File: src/rtl/ram_fifo_ctrl_pkg.sv
// Shared defaults and flag helper for the RAM-backed FIFO controller.
// Latency: n/a (declarations only).
// Backpressure: n/a.
package ram_fifo_ctrl_pkg;

   localparam int DEF_WIDTH    = 8;
   localparam int DEF_ADDR     = 4;
   localparam int DEF_DEPTH    = 1 << DEF_ADDR;
   localparam int DEF_AF_LEVEL = 14;
   localparam int DEF_AE_LEVEL = 2;
   localparam int DEF_CNT_W    = DEF_ADDR + 1;

   // Occupancy-derived status, kept together so it is registered as one unit.
   typedef struct packed {
      logic full;
      logic empty;
      logic almost_full;
      logic almost_empty;
   } fifo_flags_t;

   // All four status flags from an occupancy value; int arguments keep this
   // independent of the parameterised count width.
   function automatic fifo_flags_t calc_flags(input int cnt, input int depth,
                                              input int af_lvl, input int ae_lvl);
      fifo_flags_t f;
      f.full         = (cnt == depth);
      f.empty        = (cnt == 0);
      f.almost_full  = (cnt >= af_lvl);
      f.almost_empty = (cnt <= ae_lvl);
      return f;
   endfunction

endpackage

File: src/rtl/ram_fifo_ctrl_if.sv
// Push/pop stream and status bundle between a FIFO user and the FIFO.
// Latency: n/a (wiring only).
// Backpressure: the user must watch full/empty; rejected requests only set sticky errors.
interface ram_fifo_ctrl_if
   import ram_fifo_ctrl_pkg::*;
#(
   parameter int WIDTH = DEF_WIDTH,
   parameter int ADDR  = DEF_ADDR
);
   logic             wr_en;
   logic [WIDTH-1:0] wr_data;
   logic             rd_en;
   logic [WIDTH-1:0] rd_data;
   logic             rd_valid;
   logic             full;
   logic             empty;
   logic             almost_full;
   logic             almost_empty;
   logic [ADDR:0]    count;
   logic             overflow;
   logic             underflow;

   modport master (
      output wr_en, wr_data, rd_en,
      input  rd_data, rd_valid, full, empty, almost_full, almost_empty,
             count, overflow, underflow
   );

   modport slave (
      input  wr_en, wr_data, rd_en,
      output rd_data, rd_valid, full, empty, almost_full, almost_empty,
             count, overflow, underflow
   );
endinterface

File: src/rtl/ram_fifo_ctrl_dual_ram.sv
// Simple dual-port RAM: one write port, one registered read port.
// Latency: 1 cycle from re to dout; dout holds when re is low.
// Backpressure: none; the controller guarantees no same-address read/write.
module dual_ram #(
   parameter int WIDTH = 8,
   parameter int ADDR  = 4
) (
   input  logic             clk,
   input  logic             rst,
   input  logic             we,
   input  logic [ADDR-1:0]  wr_addr,
   input  logic [WIDTH-1:0] din,
   input  logic             re,
   input  logic [ADDR-1:0]  rd_addr,
   output logic [WIDTH-1:0] dout
);

   logic [WIDTH-1:0] mem [0:(1<<ADDR)-1];

   // Storage write; contents deliberately survive reset.
   always_ff @(posedge clk) begin
      if (we) begin
         mem[wr_addr] <= din;
      end
   end

   // Registered read port; output cleared on reset, held between reads.
   always_ff @(posedge clk) begin
      if (rst) begin
         dout <= '0;
      end else if (re) begin
         dout <= mem[rd_addr];
      end
   end

endmodule

File: src/rtl/ram_fifo_ctrl.sv
// FIFO controller turning push/pop requests into dual_ram addresses and enables.
// Latency: 1 cycle from accepted pop to rd_valid/rd_data; flags update with pointers.
// Backpressure: push while full / pop while empty are dropped and latched as overflow/underflow.
module ram_fifo_ctrl
   import ram_fifo_ctrl_pkg::*;
#(
   parameter int WIDTH    = DEF_WIDTH,
   parameter int DEPTH    = DEF_DEPTH,
   parameter int ADDR     = DEF_ADDR,
   parameter int AF_LEVEL = DEF_AF_LEVEL,
   parameter int AE_LEVEL = DEF_AE_LEVEL
) (
   input  logic             clk,
   input  logic             rst,
   ram_fifo_ctrl_if.slave   bus
);

   localparam logic [ADDR:0] PTR_ONE = (ADDR+1)'(1);

   // Pointers carry one extra wrap bit; low ADDR bits address the RAM.
   logic [ADDR:0]    wr_ptr, rd_ptr;
   logic [ADDR:0]    wr_ptr_nxt, rd_ptr_nxt, cnt_nxt;
   logic [ADDR:0]    cnt_q;
   fifo_flags_t      flg_q;
   logic             rd_valid_q;
   logic             ovf_q, udf_q;
   logic             wr_acc, rd_acc;
   logic [WIDTH-1:0] ram_dout;

   // Acceptance uses flags registered at the start of the cycle, so a same-cycle
   // pop never frees room for a push and a same-cycle push never feeds a pop.
   assign wr_acc = bus.wr_en & ~flg_q.full;
   assign rd_acc = bus.rd_en & ~flg_q.empty;

   // Next pointer values and the occupancy they imply (modular difference).
   always_comb begin
      wr_ptr_nxt = wr_ptr;
      rd_ptr_nxt = rd_ptr;
      if (wr_acc) begin
         wr_ptr_nxt = wr_ptr + PTR_ONE;
      end
      if (rd_acc) begin
         rd_ptr_nxt = rd_ptr + PTR_ONE;
      end
      cnt_nxt = wr_ptr_nxt - rd_ptr_nxt;
   end

   // Pointer, count, flag, read-valid and sticky error registers.
   always_ff @(posedge clk) begin
      if (rst) begin
         wr_ptr     <= '0;
         rd_ptr     <= '0;
         cnt_q      <= '0;
         flg_q      <= calc_flags(0, DEPTH, AF_LEVEL, AE_LEVEL);
         rd_valid_q <= 1'b0;
         ovf_q      <= 1'b0;
         udf_q      <= 1'b0;
      end else begin
         wr_ptr     <= wr_ptr_nxt;
         rd_ptr     <= rd_ptr_nxt;
         cnt_q      <= cnt_nxt;
         flg_q      <= calc_flags(int'(cnt_nxt), DEPTH, AF_LEVEL, AE_LEVEL);
         rd_valid_q <= rd_acc;
         ovf_q      <= ovf_q | (bus.wr_en & flg_q.full);
         udf_q      <= udf_q | (bus.rd_en & flg_q.empty);
      end
   end

   dual_ram #(
      .WIDTH (WIDTH),
      .ADDR  (ADDR)
   ) u_ram (
      .clk     (clk),
      .rst     (rst),
      .we      (wr_acc),
      .wr_addr (wr_ptr[ADDR-1:0]),
      .din     (bus.wr_data),
      .re      (rd_acc),
      .rd_addr (rd_ptr[ADDR-1:0]),
      .dout    (ram_dout)
   );

   assign bus.rd_data      = ram_dout;
   assign bus.rd_valid     = rd_valid_q;
   assign bus.count        = cnt_q;
   assign bus.full         = flg_q.full;
   assign bus.empty        = flg_q.empty;
   assign bus.almost_full  = flg_q.almost_full;
   assign bus.almost_empty = flg_q.almost_empty;
   assign bus.overflow     = ovf_q;
   assign bus.underflow    = udf_q;

endmodule

File: src/flat_wrapper.sv
// flat-port wrapper written by rule: the top's interface ports become plain ports
module ram_fifo_ctrl_flat import ram_fifo_ctrl_pkg::*;
#(
   parameter int WIDTH    = DEF_WIDTH,
   parameter int DEPTH    = DEF_DEPTH,
   parameter int ADDR     = DEF_ADDR,
   parameter int AF_LEVEL = DEF_AF_LEVEL,
   parameter int AE_LEVEL = DEF_AE_LEVEL
)
  (clk, rst, bus_wr_en, bus_wr_data, bus_rd_en, bus_rd_data, bus_rd_valid, bus_full, bus_empty, bus_almost_full, bus_almost_empty, bus_count, bus_overflow, bus_underflow);
  ram_fifo_ctrl_if #(.WIDTH(WIDTH), .ADDR(ADDR)) bus_i ();
  input  logic clk;
  input  logic rst;
  input wire logic [$bits(bus_i.wr_en)-1:0] bus_wr_en;
  input wire logic [$bits(bus_i.wr_data)-1:0] bus_wr_data;
  input wire logic [$bits(bus_i.rd_en)-1:0] bus_rd_en;
  output wire logic [$bits(bus_i.rd_data)-1:0] bus_rd_data;
  output wire logic [$bits(bus_i.rd_valid)-1:0] bus_rd_valid;
  output wire logic [$bits(bus_i.full)-1:0] bus_full;
  output wire logic [$bits(bus_i.empty)-1:0] bus_empty;
  output wire logic [$bits(bus_i.almost_full)-1:0] bus_almost_full;
  output wire logic [$bits(bus_i.almost_empty)-1:0] bus_almost_empty;
  output wire logic [$bits(bus_i.count)-1:0] bus_count;
  output wire logic [$bits(bus_i.overflow)-1:0] bus_overflow;
  output wire logic [$bits(bus_i.underflow)-1:0] bus_underflow;
  assign bus_i.wr_en = bus_wr_en;
  assign bus_i.wr_data = bus_wr_data;
  assign bus_i.rd_en = bus_rd_en;
  assign bus_rd_data = bus_i.rd_data;
  assign bus_rd_valid = bus_i.rd_valid;
  assign bus_full = bus_i.full;
  assign bus_empty = bus_i.empty;
  assign bus_almost_full = bus_i.almost_full;
  assign bus_almost_empty = bus_i.almost_empty;
  assign bus_count = bus_i.count;
  assign bus_overflow = bus_i.overflow;
  assign bus_underflow = bus_i.underflow;
  ram_fifo_ctrl #(.WIDTH(WIDTH), .DEPTH(DEPTH), .ADDR(ADDR), .AF_LEVEL(AF_LEVEL), .AE_LEVEL(AE_LEVEL)) u_core (.clk(clk), .rst(rst), .bus(bus_i));
endmodule
File: config.mk
export PLATFORM = asap7
export DESIGN_NAME = ram_fifo_ctrl_flat
export DESIGN_NICKNAME = d
export VERILOG_FILES = /design/src/rtl/ram_fifo_ctrl_pkg.sv /design/src/rtl/ram_fifo_ctrl_if.sv /design/src/rtl/ram_fifo_ctrl_dual_ram.sv /design/src/rtl/ram_fifo_ctrl.sv /design/src/flat_wrapper.sv
export SDC_FILE = /design/constraint.sdc
export NUM_CORES = 1
export LEC_CHECK = 0
export ABC_AREA = 1
export BUFFER_PORTS_ARGS = -buffer_cell BUFx3_ASAP7_75t_R
export CORE_MARGIN = 1.5
export CORE_UTILIZATION = 60
export CORNER = BC
export CTS_CLUSTER_SIZE = 40
export DETAILED_ROUTE_END_ITERATION = 7
export PLACE_DENSITY = 0.83
export SLEW_MARGIN = 20
export SYNTH_ARGS = -nofsm -noshare
export SYNTH_HDL_FRONTEND = slang
export SYNTH_HIERARCHICAL = 1
export SYNTH_MINIMUM_KEEP_SIZE = 0
export SYNTH_SLANG_ARGS = --single-unit
File: constraint.sdc
# times in ps, capacitances in fF
create_clock -name clk -period 680 [get_ports clk]
set_input_delay 136 -clock clk [delete_from_list [all_inputs] [get_ports clk]]
set_output_delay 136 -clock clk [all_outputs]
set_load 0.5 [all_outputs]
==> metrics.md, run 1 <==
| Metric | Value |
|---|---|
| Switching Power | `0.3820 mW` |
| Seq pwr share | `0.385` |
| HPWL after detailed placement | `approximately 1.5 mm` |
| Worst-Skew Late Latency | `63 ps` |
| Total negative setup slack | `0 ps` |
| Total congestion overflow | `0` |
| Worst setup SP type | `flop` |
| Synth warnings | `34` |
| Commonest cells post-synth | `DFFHQNx1, INVx1, NAND2x1, NOR2x1, AO21x1` |
| Die X | `17.01 um` |
| Cell Rows | `51` |
| GR Util All Layers | `0.09127` |
| CTS tree | `done` |
| Max Cap Viol | `0` |
| Crit Path Category | `reg -> reg` |
| Cell Int Power | `0.8609 mW` |
| Number of global-route vias before repair | `6802` |
| Worst EP arrival | `~460 ps` |
| Synth area leaders | `DFFHQNx1, NAND2x1, NOR2x1` |
| Number of CTS-inserted buffers | `17` |
| Max Root-Sink Buffers | `2` |
| Combinational share of power | `0.278` |
| Slowest cell on crit path | `INVx2` |
| Die Height | `roughly 17 um` |
| Final Max Slew Viols | `0` |
| Status | `finished, final reports clean` |
| Netlist cell types | `35` |
| Synth Instances | `940` |
| Count leader, synth | `DFFHQNx1` |
| Share of the synthesized area in the top cell type | `0.3914` |
| Leak Pwr | `around 80 nW` |
| Yosys top cell by area | `DFFHQNx1` |
| Post_cts resized | `0` |
| CP Cell Sequence | `INVx2, BUFx3, INVx2, AO21x1, OA21x2, NAND2x1, NAND2x1, AOI21x1` |
| Peak Freq | `2452 MHz` |
| Unrepaired setup endpoints after global routing | `no` |
| IO Count | `32` |
| CP endpoint kind | `flop` |
| Synth async-reset ratio | `0` |
| Routability cong. | `roughly 0.56` |
| Synth Register Bits | `158` |
| DR WL/cell | `2.022 um` |
| Pin count of the biggest net entering global routing | `just over 50` |
| Final net count | `956` |
| First-pass GRT wire length | `roughly 3.3 mm` |
| Area Growth Syn to Fin | `6.504%` |
| Initial drt markers | `101` |
| CTS Hold Bufs | `0` |
| CP max stage delay | `101 ps` |
| Initial core utilization | `0.6112` |
| Final ANT Viol Nets | `0` |
| Root Driver | `BUFx4` |
| Share of cells above drive strength 1 | `0.1876` |
| Core ar. | `192.6 sq um` |
| CP max FO | `50` |
| Drt pass-1 iters | `3` |
| Sw Ratio | `0.3073` |
| Maximum VDD drop | `3.298 mV` |
| H-tree levels | `4` |
| Mapped cell area | `between 100 and 150 sq um` |
| Final Hold Vio Count | `0` |
| Number of diodes | `0` |
| Die footprint | `about 290 sq um` |
| Post-CTS setup buffers | `0` |
| Post-synthesis sequential area ratio | `0.3914` |
| PortBufs | `31` |
| Required @ worst endpoint | `between 700 and 800 ps` |
| Final Cycle Share | `0.5998` |
| Clk slew on worst S/H paths | `13 ps` |
| Pwr/cell area | `9915 mW/mm^2` |
| Routed via count | `~7400` |
| Hold WC Path Type | `reg -> reg` |
| Clock Skews | `3.983 ps` |
| Routed vias/inst | `roughly 7` |
| Max transition margin | `0.3294` |
| Residual DRC | `0` |
| Syn_nets | `955` |
| Crit path time final | `407.9 ps` |
| Total Wirelength | `2.135 mm` |
| Worst hold slack | `approximately 45 ps` |
| Clock network power share | `0.337` |
| Least-Margin Pin Slew | `about 210 ps` |
| Synth Flop Type | `DFFHQNx1` |
| CTS Sinks | `158` |
| Mapped Avg Cell Area | `0.1252 sq um` |
| Fillcell total | `976` |
| Finish-stage setup viols | `0` |
## cells in the final DEF, fill, tap and decap left out, types with 2 or more instances in the layout
| cell | count |
|---|---|
| BUFx12 | 2 |
| NOR2x2 | 3 |
| AO21x2 | 9 |
| AOI21x1 | 64 |
| INVx1 | 137 |
| XOR2x1 | 2 |
| OA21x2 | 48 |
| BUFx3 | 33 |
| DFFHQNx1 | 158 |
| OAI21x1 | 22 |
| NAND2x1 | 129 |
| INVx6 | 3 |
| BUFx10 | 16 |
| XOR2x2 | 9 |
| NAND2x2 | 17 |
| AND3x4 | 4 |
| AO21x1 | 113 |
| NOR2x1 | 124 |
| INVx2 | 6 |
| FAx1 | 3 |
| CKINVDCx5p33 | 2 |
| INVx3 | 4 |
| AND2x4 | 2 |
| BUFx24 | 5 |
| AND2x2 | 8 |
| NOR3x1 | 2 |
| AND3x1 | 3 |
| AOI211x1 | 16 |
## cell type report
cell class | instances | area [sq um] | area share
multi-input cells | 585 | 59.59 | 0.4753
flip-flops and latches | 158 | 46.07 | 0.3675
inverters | 146 | 6.576 | 0.05245
clock buffers | 24 | 6.022 | 0.04803
well taps | 102 | 2.974 | 0.02373
repair buffers | 33 | 2.887 | 0.02303
clock inverters | 8 | 1.239 | 0.009886
## sequential cells by signal (all words and copies together) (netlist names)
name,count
u_core/u_ram/mem,128
u_core/u_ram/dout,8
u_core/bus.count,5
u_core/rd_ptr,5
u_core/wr_ptr,5
u_core/bus.almost_empty,1
u_core/bus.almost_full,1
u_core/bus.empty,1
u_core/bus.full,1
u_core/bus.overflow,1
u_core/bus.rd_valid,1
u_core/bus.underflow,1
## worst max-delay path: cells and delay by family, from the launching register on
| kind | cells | cell delay (ps) |
|---|---|---|
| simple gates | 2 | 19 |
| compound gates | 3 | 64 |
| flops | 1 | 48 |
| buf+inv | 3 | 226 |
## stage by stage
step | std cells | power [mW] | util | setup WS, ps | instance area (sq um)
after floorplan | 940 | 0.7946 | - | 303.6 | 117.7
after global placement | 1024 | 0.8297 | 0.6132 | 279.0 | 118.1
after detailed placement | 1024 | 0.8329 | 0.6132 | 276.5 | 118.1
after CTS | 1056 | 1.243 | 0.6509 | 285.0 | 125.4
after global routing | 1056 | 1.270 | 0.6509 | 251.4 | 125.4
final | 1056 | 1.243 | 0.6509 | 272.1 | 125.4
## path summary, 6_finish.rpt
kind / slack (ps) / depth (start not counted) / from / to
worst max-delay path: 272 / 8 / u_core/rd_ptr[0] / u_core/u_ram/dout[7]
worst min-delay path: 45 / 2 / u_core/u_ram/mem[4][7] / u_core/u_ram/mem[4][7]
worst max register to register: 272 / 8 / u_core/rd_ptr[0] / u_core/u_ram/dout[7]
worst min register to register: 45 / 2 / u_core/u_ram/mem[4][7] / u_core/u_ram/mem[4][7]
## routing by layer
layer	wire length (um)	GRT usage	vias to the layer above	share of wire
M3	1057	0.1867	366	0.50
M6	6	0	0	0.0028
M1	-	-	2930	-
M2	866	0.2153	4022	0.41
M5	30	0.01697	4	0.014
M4	174	0.02398	39	0.081
M7	0	0	-	0
## logic make-up after synthesis
logic type	after synthesis	share of synthesized area
adders and majority gates	3	0.005203
and+or+nand+nor	297	0.2411
AOI/OAI and AO/OA	273	0.2434
DFF	158	0.3914
buffers and inverters	197	0.1023
xor gates and xnor gates	12	0.01660
## power groups by stage
stage | Combinational, mW | Sequential [mW] | Clock [mW]
finish | 0.345 | 0.479 | 0.419
global route | 0.359 | 0.481 | 0.431
CTS | 0.344 | 0.479 | 0.420
detailed placement | 0.343 | 0.490 | 0
global placement | 0.340 | 0.490 | 0
floorplan | 0.308 | 0.487 | 0
No activity file was read; power rests on OpenSTA's default activity.
==> run 2, diff against run 1 <==
--- a/config.mk
+++ b/config.mk
@@ -8,11 +8,11 @@
 export ABC_AREA = 1
 export BUFFER_PORTS_ARGS = -buffer_cell BUFx3_ASAP7_75t_R
 export CORE_MARGIN = 1.5
-export CORE_UTILIZATION = 60
+export CORE_UTILIZATION = 56
 export CORNER = BC
 export CTS_CLUSTER_SIZE = 40
 export DETAILED_ROUTE_END_ITERATION = 7
-export PLACE_DENSITY = 0.83
+export PLACE_DENSITY = 0.81
 export SLEW_MARGIN = 20
 export SYNTH_ARGS = -nofsm -noshare
 export SYNTH_HDL_FRONTEND = slang
==> constraint.sdc (replaced) <==
# times in ps, capacitances in fF
create_clock -name clk -period 360 [get_ports clk]
set_input_delay 72 -clock clk [delete_from_list [all_inputs] [get_ports clk]]
set_output_delay 72 -clock clk [all_outputs]
set_load 0.5 [all_outputs]
==> metrics.md, run 2 (same netlist as run 1, synthesis figures left out) <==
| Metric | Value |
|---|---|
| Final net count | `961 (was 956)` |
| Routed wire length on M3 | `987 um (was 1.057 mm)` |
| WL M2 | `849 um (was 866 um)` |
| Share of cells above drive strength 1 | `0.1919 (was 0.1876)` |
| Max Root-Sink Buffers | `2 (unchanged)` |
| Peak Freq | `3343 MHz (was 2452 MHz)` |
| Total congestion overflow | `0 (unchanged)` |
| Clk slew on worst S/H paths | `13 ps (about the same)` |
| CTS Hold Bufs | `0 (unchanged)` |
| Leak Pwr | `80.10 nW (was 80.25 nW)` |
| Final Cycle Share | `0.8308 (was 0.5998)` |
| Area Growth Syn to Fin | `6.045% (was 6.504%)` |
| WHS Path Cells | `2 (unchanged)` |
| Routed via count | `7344 (was 7361)` |
| CP endpoint kind | `flop (unchanged)` |
| Most common cell after layout, fill and taps aside | `DFFHQNx1 (unchanged)` |
| CTS Sinks | `158 (unchanged)` |
| Die Height | `17.50 um (was 17.01 um)` |
| Worst hold slack | `27.10 ps (was 44.96 ps)` |
| Multi-input logic area | `59.59 sq um (unchanged)` |
| Routability cong. | `0.5431 (was 0.5588)` |
| Final ANT Viol Nets | `0 (unchanged)` |
| PortBufs | `31 (unchanged)` |
| Initial drt markers | `149 (was 101)` |
| Commonest cells after routing, fill and taps aside | `DFFHQNx1, INVx1, NAND2x1 (unchanged)` |
| CTS tree | `done (unchanged)` |
| IO Count | `32 (unchanged)` |
| Layout Cells excl Fill | `1065 (was 1056)` |
| Routed vias/inst | `6.896 (was 6.971)` |
| Worst EP arrival | `354 ps (was 459 ps)` |
| GR Util All Layers | `0.08467 (was 0.09127)` |
| Core ar. | `207.1 sq um (was 192.6 sq um)` |
| Status | `finished, final reports clean (unchanged)` |
| Residual DRC | `0 (unchanged)` |
| Hold path endpoint | `u_core/u_ram/mem[6][6] (was u_core/u_ram/mem[4][7])` |
| Number of global-route vias before repair | `6622 (was 6802)` |
| Final Power | `2.260 mW (was 1.243 mW)` |
| Initial core utilization | `0.5684 (was 0.6112)` |
| Die footprint | `306.1 sq um (was 289.2 sq um)` |
| Worst setup SP type | `flop (unchanged)` |
| Pin count of the biggest net entering global routing | `53 (was 51)` |
| HPWL after detailed placement | `1.366 mm (was 1.470 mm)` |
| Max Cap Viol | `0 (unchanged)` |
| Largest register FFs | `128 (unchanged)` |
| Least-Margin Pin Slew | `155.1 ps (was 214.6 ps)` |
| Number of diodes | `0 (unchanged)` |
| DR WL/cell | `1.940 um (was 2.022 um)` |
| Hold WC Path Type | `in -> reg (was reg -> reg)` |
| Cell Rows | `53 (was 51)` |
| Max transition margin | `0.5152 (was 0.3294)` |
| Total negative setup slack | `0 ps (unchanged)` |
| Min-delay src | `bus_wr_data[6] (was u_core/u_ram/mem[4][7])` |
| Register Area | `46.07 sq um (unchanged)` |
| Final Hold Vio Count | `0 (unchanged)` |
| H-tree levels | `4 (unchanged)` |
| Finish-stage setup viols | `0 (unchanged)` |
| Total placed cells including tap cells | `1033 (was 1024)` |
| Worst reg2reg endpoint | `u_core/bus.empty (was u_core/u_ram/dout[7])` |
| Post_cts resized | `0 (unchanged)` |
| Crit path time final | `299.1 ps (was 407.9 ps)` |
| FF-to-FF setup slack | `61 ps (was 272 ps)` |
| Cells on worst reg2reg path | `12 (was 8)` |
| Die X | `17.50 um (was 17.01 um)` |
| CP max FO | `4 (was 50)` |
| M4 Wirelength | `193 um (was 174 um)` |
| Drt pass-1 iters | `4 (was 3)` |
| Maximum VDD drop | `6.493 mV (was 3.298 mV)` |
| Fillcell total | `1056 (was 976)` |
| Crit Path Category | `reg -> reg (unchanged)` |
| Reg2reg start | `u_core/bus.empty (was u_core/rd_ptr[0])` |
| Unrepaired setup endpoints after global routing | `no (unchanged)` |
| First-pass GRT wire length | `3.286 mm (was 3.343 mm)` |
| Total Wirelength | `2.066 mm (was 2.135 mm)` |
| Largest regs | `u_core/u_ram/mem: 128 flops, u_core/u_ram/dout: 8 flops (unchanged)` |
| Biggest register | `u_core/u_ram/mem (unchanged)` |
| Pwr/cell area | `18110 mW/mm^2 (was 9915 mW/mm^2)` |
| Final Max Slew Viols | `0 (unchanged)` |
| Clock Skews | `5.142 ps (was 3.983 ps)` |
| Root Driver | `BUFx4 (unchanged)` |
| Required @ worst endpoint | `415 ps (was 732 ps)` |
| Number of CTS-inserted buffers | `17 (unchanged)` |
| Worst-Skew Late Latency | `64 ps (was 63 ps)` |
| Post-CTS setup buffers | `0 (unchanged)` |
[run 2: per-layer routing]
layer  global-route usage  part of all wire  up-vias
M7                      0                 0        -
M6                      0                 0        0
M5                0.01859             0.017        0
M4                0.02301             0.093       32
M3                 0.1639              0.48      342
M2                 0.2077              0.41     4032
M1                      -                 -     2938
[run 2: per-stage QoR]
step           utilization  area, sq um  setup WS (ps)
3_5_place_dp        0.5738        118.8          19.45
2_1_floorplan            -        117.7          47.63
3_3_place_gp        0.5738        118.8          23.14
6_report            0.6027        124.8          60.91
5_1_grt             0.6027        124.8          50.96
4_1_cts             0.6027        124.8          62.48
[run 2: final cells by class]
cell class | instances | share of cell area
Tap cell | 106 | 0.02476
Timing Repair Buffer | 38 | 0.02803
Inverter | 146 | 0.05268
Clock inverter | 5 | 0.003154
Sequential cell | 158 | 0.3691
Clock buffer | 27 | 0.04485
Multi-Input combinational cell | 585 | 0.4774
[run 2: critical path, cell delays in order, from the launching register on]
cell	delay, ps
DFFHQNx1	44
NAND2x2	21
NOR3x2	18
INVx1	13
AND2x2	21
FAx1	19
FAx1	20
INVx1	12
FAx1	58
AND3x1	27
NAND2x1	10
AND2x2	18
AOI21x1	8
[run 2: power by group]
part / leakage [nW] / total [mW] / internal [mW] / switching, mW
Sequential: 24.5 / 0.903 / 0.852 / 0.0509
Combinational: 50.0 / 0.656 / 0.279 / 0.376
Clock: 5.62 / 0.701 / 0.441 / 0.261
Total: 80.1 / 2.26 / 1.57 / 0.688
[run 2: how the worst max path moves through the flow]
stage / startpoint / end / cells after the start
floorplan: bus_wr_en / u_core/bus.empty / 11
global placement: bus_rd_en / u_core/bus.almost_empty / 12
detailed placement: bus_rd_en / u_core/bus.almost_empty / 12
CTS: u_core/bus.empty / u_core/bus.empty / 12
global route: u_core/bus.empty / u_core/bus.empty / 12
finish: u_core/bus.empty / u_core/bus.empty / 12
==> run 3, diff against run 2 <==
--- a/config.mk
+++ b/config.mk
@@ -5,7 +5,7 @@
 export SDC_FILE = /design/constraint.sdc
 export NUM_CORES = 1
 export LEC_CHECK = 0
-export ABC_AREA = 1
+export ABC_AREA = 0
 export BUFFER_PORTS_ARGS = -buffer_cell BUFx3_ASAP7_75t_R
 export CORE_MARGIN = 1.5
 export CORE_UTILIZATION = 56
==> constraint.sdc (replaced) <==
# times in ps, capacitances in fF
create_clock -name clk -period 240 [get_ports clk]
set_input_delay 48 -clock clk [delete_from_list [all_inputs] [get_ports clk]]
set_output_delay 48 -clock clk [all_outputs]
set_load 0.5 [all_outputs]
==> metrics.md, run 3 <==
| Metric | Value |
|---|---|
| Status | `finished with violations (was finished, final reports clean)` |
| Failing checks | `negative setup slack` |
| Worst EP arrival | `336 ps (was 354 ps)` |
| Initial drt markers | `213 (was 149)` |
| CTS Sinks | `158 (unchanged)` |
| Unrepaired setup endpoints after global routing | `yes (was no)` |
| Commonest cells after routing, fill and taps aside | `DFFHQNx1, NAND2x1, OA21x2 (was DFFHQNx1, INVx1, NAND2x1)` |
| Number of global-route vias before repair | `6587 (was 6622)` |
| Largest register FFs | `128 (unchanged)` |
| IO Count | `32 (unchanged)` |
| PnR worst setup slack | `-40.33 ps (was 60.91 ps)` |
| Most common cell after layout, fill and taps aside | `DFFHQNx1 (unchanged)` |
| Finish-stage setup viols | `6 (was 0)` |
| Synth warnings | `34 (unchanged)` |
| Syn_nets | `827 (was 955)` |
| Drt pass-1 iters | `4 (unchanged)` |
| Synth Register Bits | `158 (unchanged)` |
| HPWL after detailed placement | `1.376 mm (was 1.366 mm)` |
| Max transition margin | `0.7306 (was 0.5152)` |
| Final ANT Viol Nets | `0 (unchanged)` |
| Final Power | `3.155 mW (was 2.260 mW)` |
| Fillcell total | `885 (was 1056)` |
| Worst hold slack | `9.806 ps (was 27.10 ps)` |
| Count leader, synth | `DFFHQNx1 (unchanged)` |
| Pin count of the biggest net entering global routing | `49 (was 53)` |
| Synth async-reset ratio | `0 (unchanged)` |
| Post-Route Utilization | `0.6321 (was 0.6027)` |
| First-pass GRT wire length | `3.241 mm (was 3.286 mm)` |
| Clk slew on worst S/H paths | `13 ps (about the same)` |
| Number of diodes | `0 (unchanged)` |
| Commonest cells post-synth | `DFFHQNx1, NAND2x1, OA21x2, INVx1, AO21x1 (was DFFHQNx1, INVx1, NAND2x1, NOR2x1, AO21x1)` |
| Share of cells above drive strength 1 | `0.3552 (was 0.1919)` |
| Post-synthesis sequential area ratio | `0.4318 (was 0.3914)` |
| PortBufs | `31 (unchanged)` |
| Final Cycle Share | `1.168 (was 0.8308)` |
| Residual DRC | `0 (unchanged)` |
| Synth area leaders | `DFFHQNx1, NAND2x1, OA21x2 (was DFFHQNx1, NAND2x1, NOR2x1)` |
| FF-to-FF setup slack | `-40 ps (was 61 ps)` |
| GR peak layer | `M2 (unchanged)` |
| Die footprint | `282.4 sq um (was 306.1 sq um)` |
| CP endpoint kind | `flop (unchanged)` |
| Peak Freq | `3567 MHz (was 3343 MHz)` |
| Largest regs | `u_core/u_ram/mem: 128 flops, u_core/u_ram/dout: 8 flops (unchanged)` |
| Root Driver | `BUFx4 (unchanged)` |
| Layout Cells excl Fill | `967 (was 1065)` |
| DR WL/cell | `2.112 um (was 1.940 um)` |
| Placed Area | `111.1 sq um (was 118.8 sq um)` |
| Share of the synthesized area in the top cell type | `0.4318 (was 0.3914)` |
| Worst slack at placement | `-61.10 ps (was 19.45 ps)` |
| Pwr/cell area | `26850 mW/mm^2 (was 18110 mW/mm^2)` |
| Crit path time final | `280.3 ps (was 299.1 ps)` |
| Least-Margin Pin Slew | `86.22 ps (was 155.1 ps)` |
| Total Wirelength | `2.042 mm (was 2.066 mm)` |
| Cell Rows | `50 (was 53)` |
| Worst setup SP type | `flop (unchanged)` |
| Synth Instances | `812 (was 940)` |
| Yosys top cell by area | `DFFHQNx1 (unchanged)` |
| M4 GRT Util | `0.01842 (was 0.02301)` |
| Final Max Slew Viols | `0 (unchanged)` |
| Maximum VDD drop | `7.480 mV (was 6.493 mV)` |
| GR Util All Layers | `0.08852 (was 0.08467)` |
| Routed vias/inst | `7.241 (was 6.896)` |
| Core ar. | `185.9 sq um (was 207.1 sq um)` |
| Total congestion overflow | `0 (unchanged)` |
| Netlist cell types | `38 (was 35)` |
| Crit Path Category | `reg -> reg (unchanged)` |
| Required @ worst endpoint | `296 ps (was 415 ps)` |
| Grt M3 use | `0.1859 (was 0.1639)` |
| Final net count | `869 (was 961)` |
| Hold WC Path Type | `in -> reg (unchanged)` |
| H-tree levels | `4 (unchanged)` |
| Number of CTS-inserted buffers | `17 (unchanged)` |
| Worst-Skew Late Latency | `64 ps (about the same)` |
| Final Cell Area | `117.5 sq um (was 124.8 sq um)` |
| Mapped cell area | `106.7 sq um (was 117.7 sq um)` |
| Die Height | `16.80 um (was 17.50 um)` |
| Multi-input logic area | `50.81 sq um (was 59.59 sq um)` |
| Biggest register | `u_core/u_ram/mem (unchanged)` |
| CP max FO | `3 (was 4)` |
| Total negative setup slack | `-182.3 ps (was 0 ps)` |
| Clock Skews | `6.171 ps (was 5.142 ps)` |
| Final Hold Vio Count | `0 (unchanged)` |
| Routed via count | `7002 (was 7344)` |
| Area Growth Syn to Fin | `10.11% (was 6.045%)` |
| Die X | `16.80 um (was 17.50 um)` |
| Synth Flop Type | `DFFHQNx1 (unchanged)` |
| M2 Use GR | `0.1961 (was 0.2077)` |
| Initial core utilization | `0.5740 (was 0.5684)` |
| Mapped Avg Cell Area | `0.1314 sq um (was 0.1252 sq um)` |
| Total placed cells including tap cells | `930 (was 1033)` |
| CTS tree | `done (unchanged)` |
| Routability cong. | `0.5404 (was 0.5431)` |
| Register Area | `46.07 sq um (unchanged)` |
| Max Cap Viol | `0 (unchanged)` |
| Max Root-Sink Buffers | `2 (unchanged)` |
| Leak Pwr | `83.81 nW (was 80.10 nW)` |
-- run 3: cell count changes after synthesis, moves of 15 or more --
| cell | change |
|---|---|
| NOR2x1 | -65 |
| AOI21x1 | -64 |
| INVx1 | -56 |
| OA211x2 | +50 |
| AO21x1 | -45 |
| OA21x2 | +40 |
| NAND2x1 | +22 |
| OAI21x1 | -20 |
| AOI211x1 | -15 |
-- run 3: worst paths after layout --
check | cells past startpoint | end | from
setup / recovery | 11 | u_core/bus.almost_empty | u_core/bus.empty
hold / removal | 3 | u_core/bus.overflow | bus_wr_en
setup reg to reg | 11 | u_core/bus.almost_empty | u_core/bus.empty
hold reg to reg | 2 | u_core/u_ram/mem[12][0] | u_core/u_ram/mem[12][0]
-- run 3: area by class of cell --
class                           count  area share
Tap cell                          100     0.02482
Clock buffer                       28     0.04653
Sequential cell                   158      0.3921
Timing Repair Buffer               80     0.06738
Inverter                           86     0.03325
Multi-Input combinational cell    511      0.4324
Clock inverter                      4    0.003474
-- run 3: per-layer routing --
metal	part of all wire	up-vias	wire length, um
M7	0	-	0
M6	0	0	0
M5	0.027	0	56
M4	0.081	52	165
M3	0.52	372	1058
M2	0.37	3830	762
M1	-	2748	-
-- run 3: cells by family (layout without fill, tap and decap cells) --
logic type               after synthesis  after routing  share of synthesized area
buffers and inverters                143            198                    0.09318
adder cells (fa/ha/maj)                3              3                   0.005738
XOR/XNOR                              14             14                    0.02131
AO/OA/AOI/OAI                        223            223                     0.2185
AND/OR/NAND/NOR                      271            271                     0.2295
flip-flops                           158            158                     0.4318
-- run 3: worst max-delay path, cell delays in order, from the launching register on --
cell      delay [ps]
DFFHQNx1          45
NAND2x2           10
OR3x4             35
AND2x4            16
FAx1              22
FAx1              17
INVx1             13
FAx1              17
XOR2x2            29
XNOR2x1           19
XOR2x2            30
OA211x2           19
-- run 3: repair_timing --
item / CTS / global route
resized for setup: 0 / 1
endpoints found under the setup margin: 6 / 6
pin swaps: 3 / 1
setup buffers: 1 / 3
hold buffers: 0 / 1
endpoints found under the hold margin: 0 / 1
-- run 3: report_power, final --
part	internal, mW	switching (mW)	leakage, nW
registers	1.27	0.110	22.0
clock network	0.641	0.392	5.48
logic	0.420	0.323	56.3
total	2.33	0.824	83.8
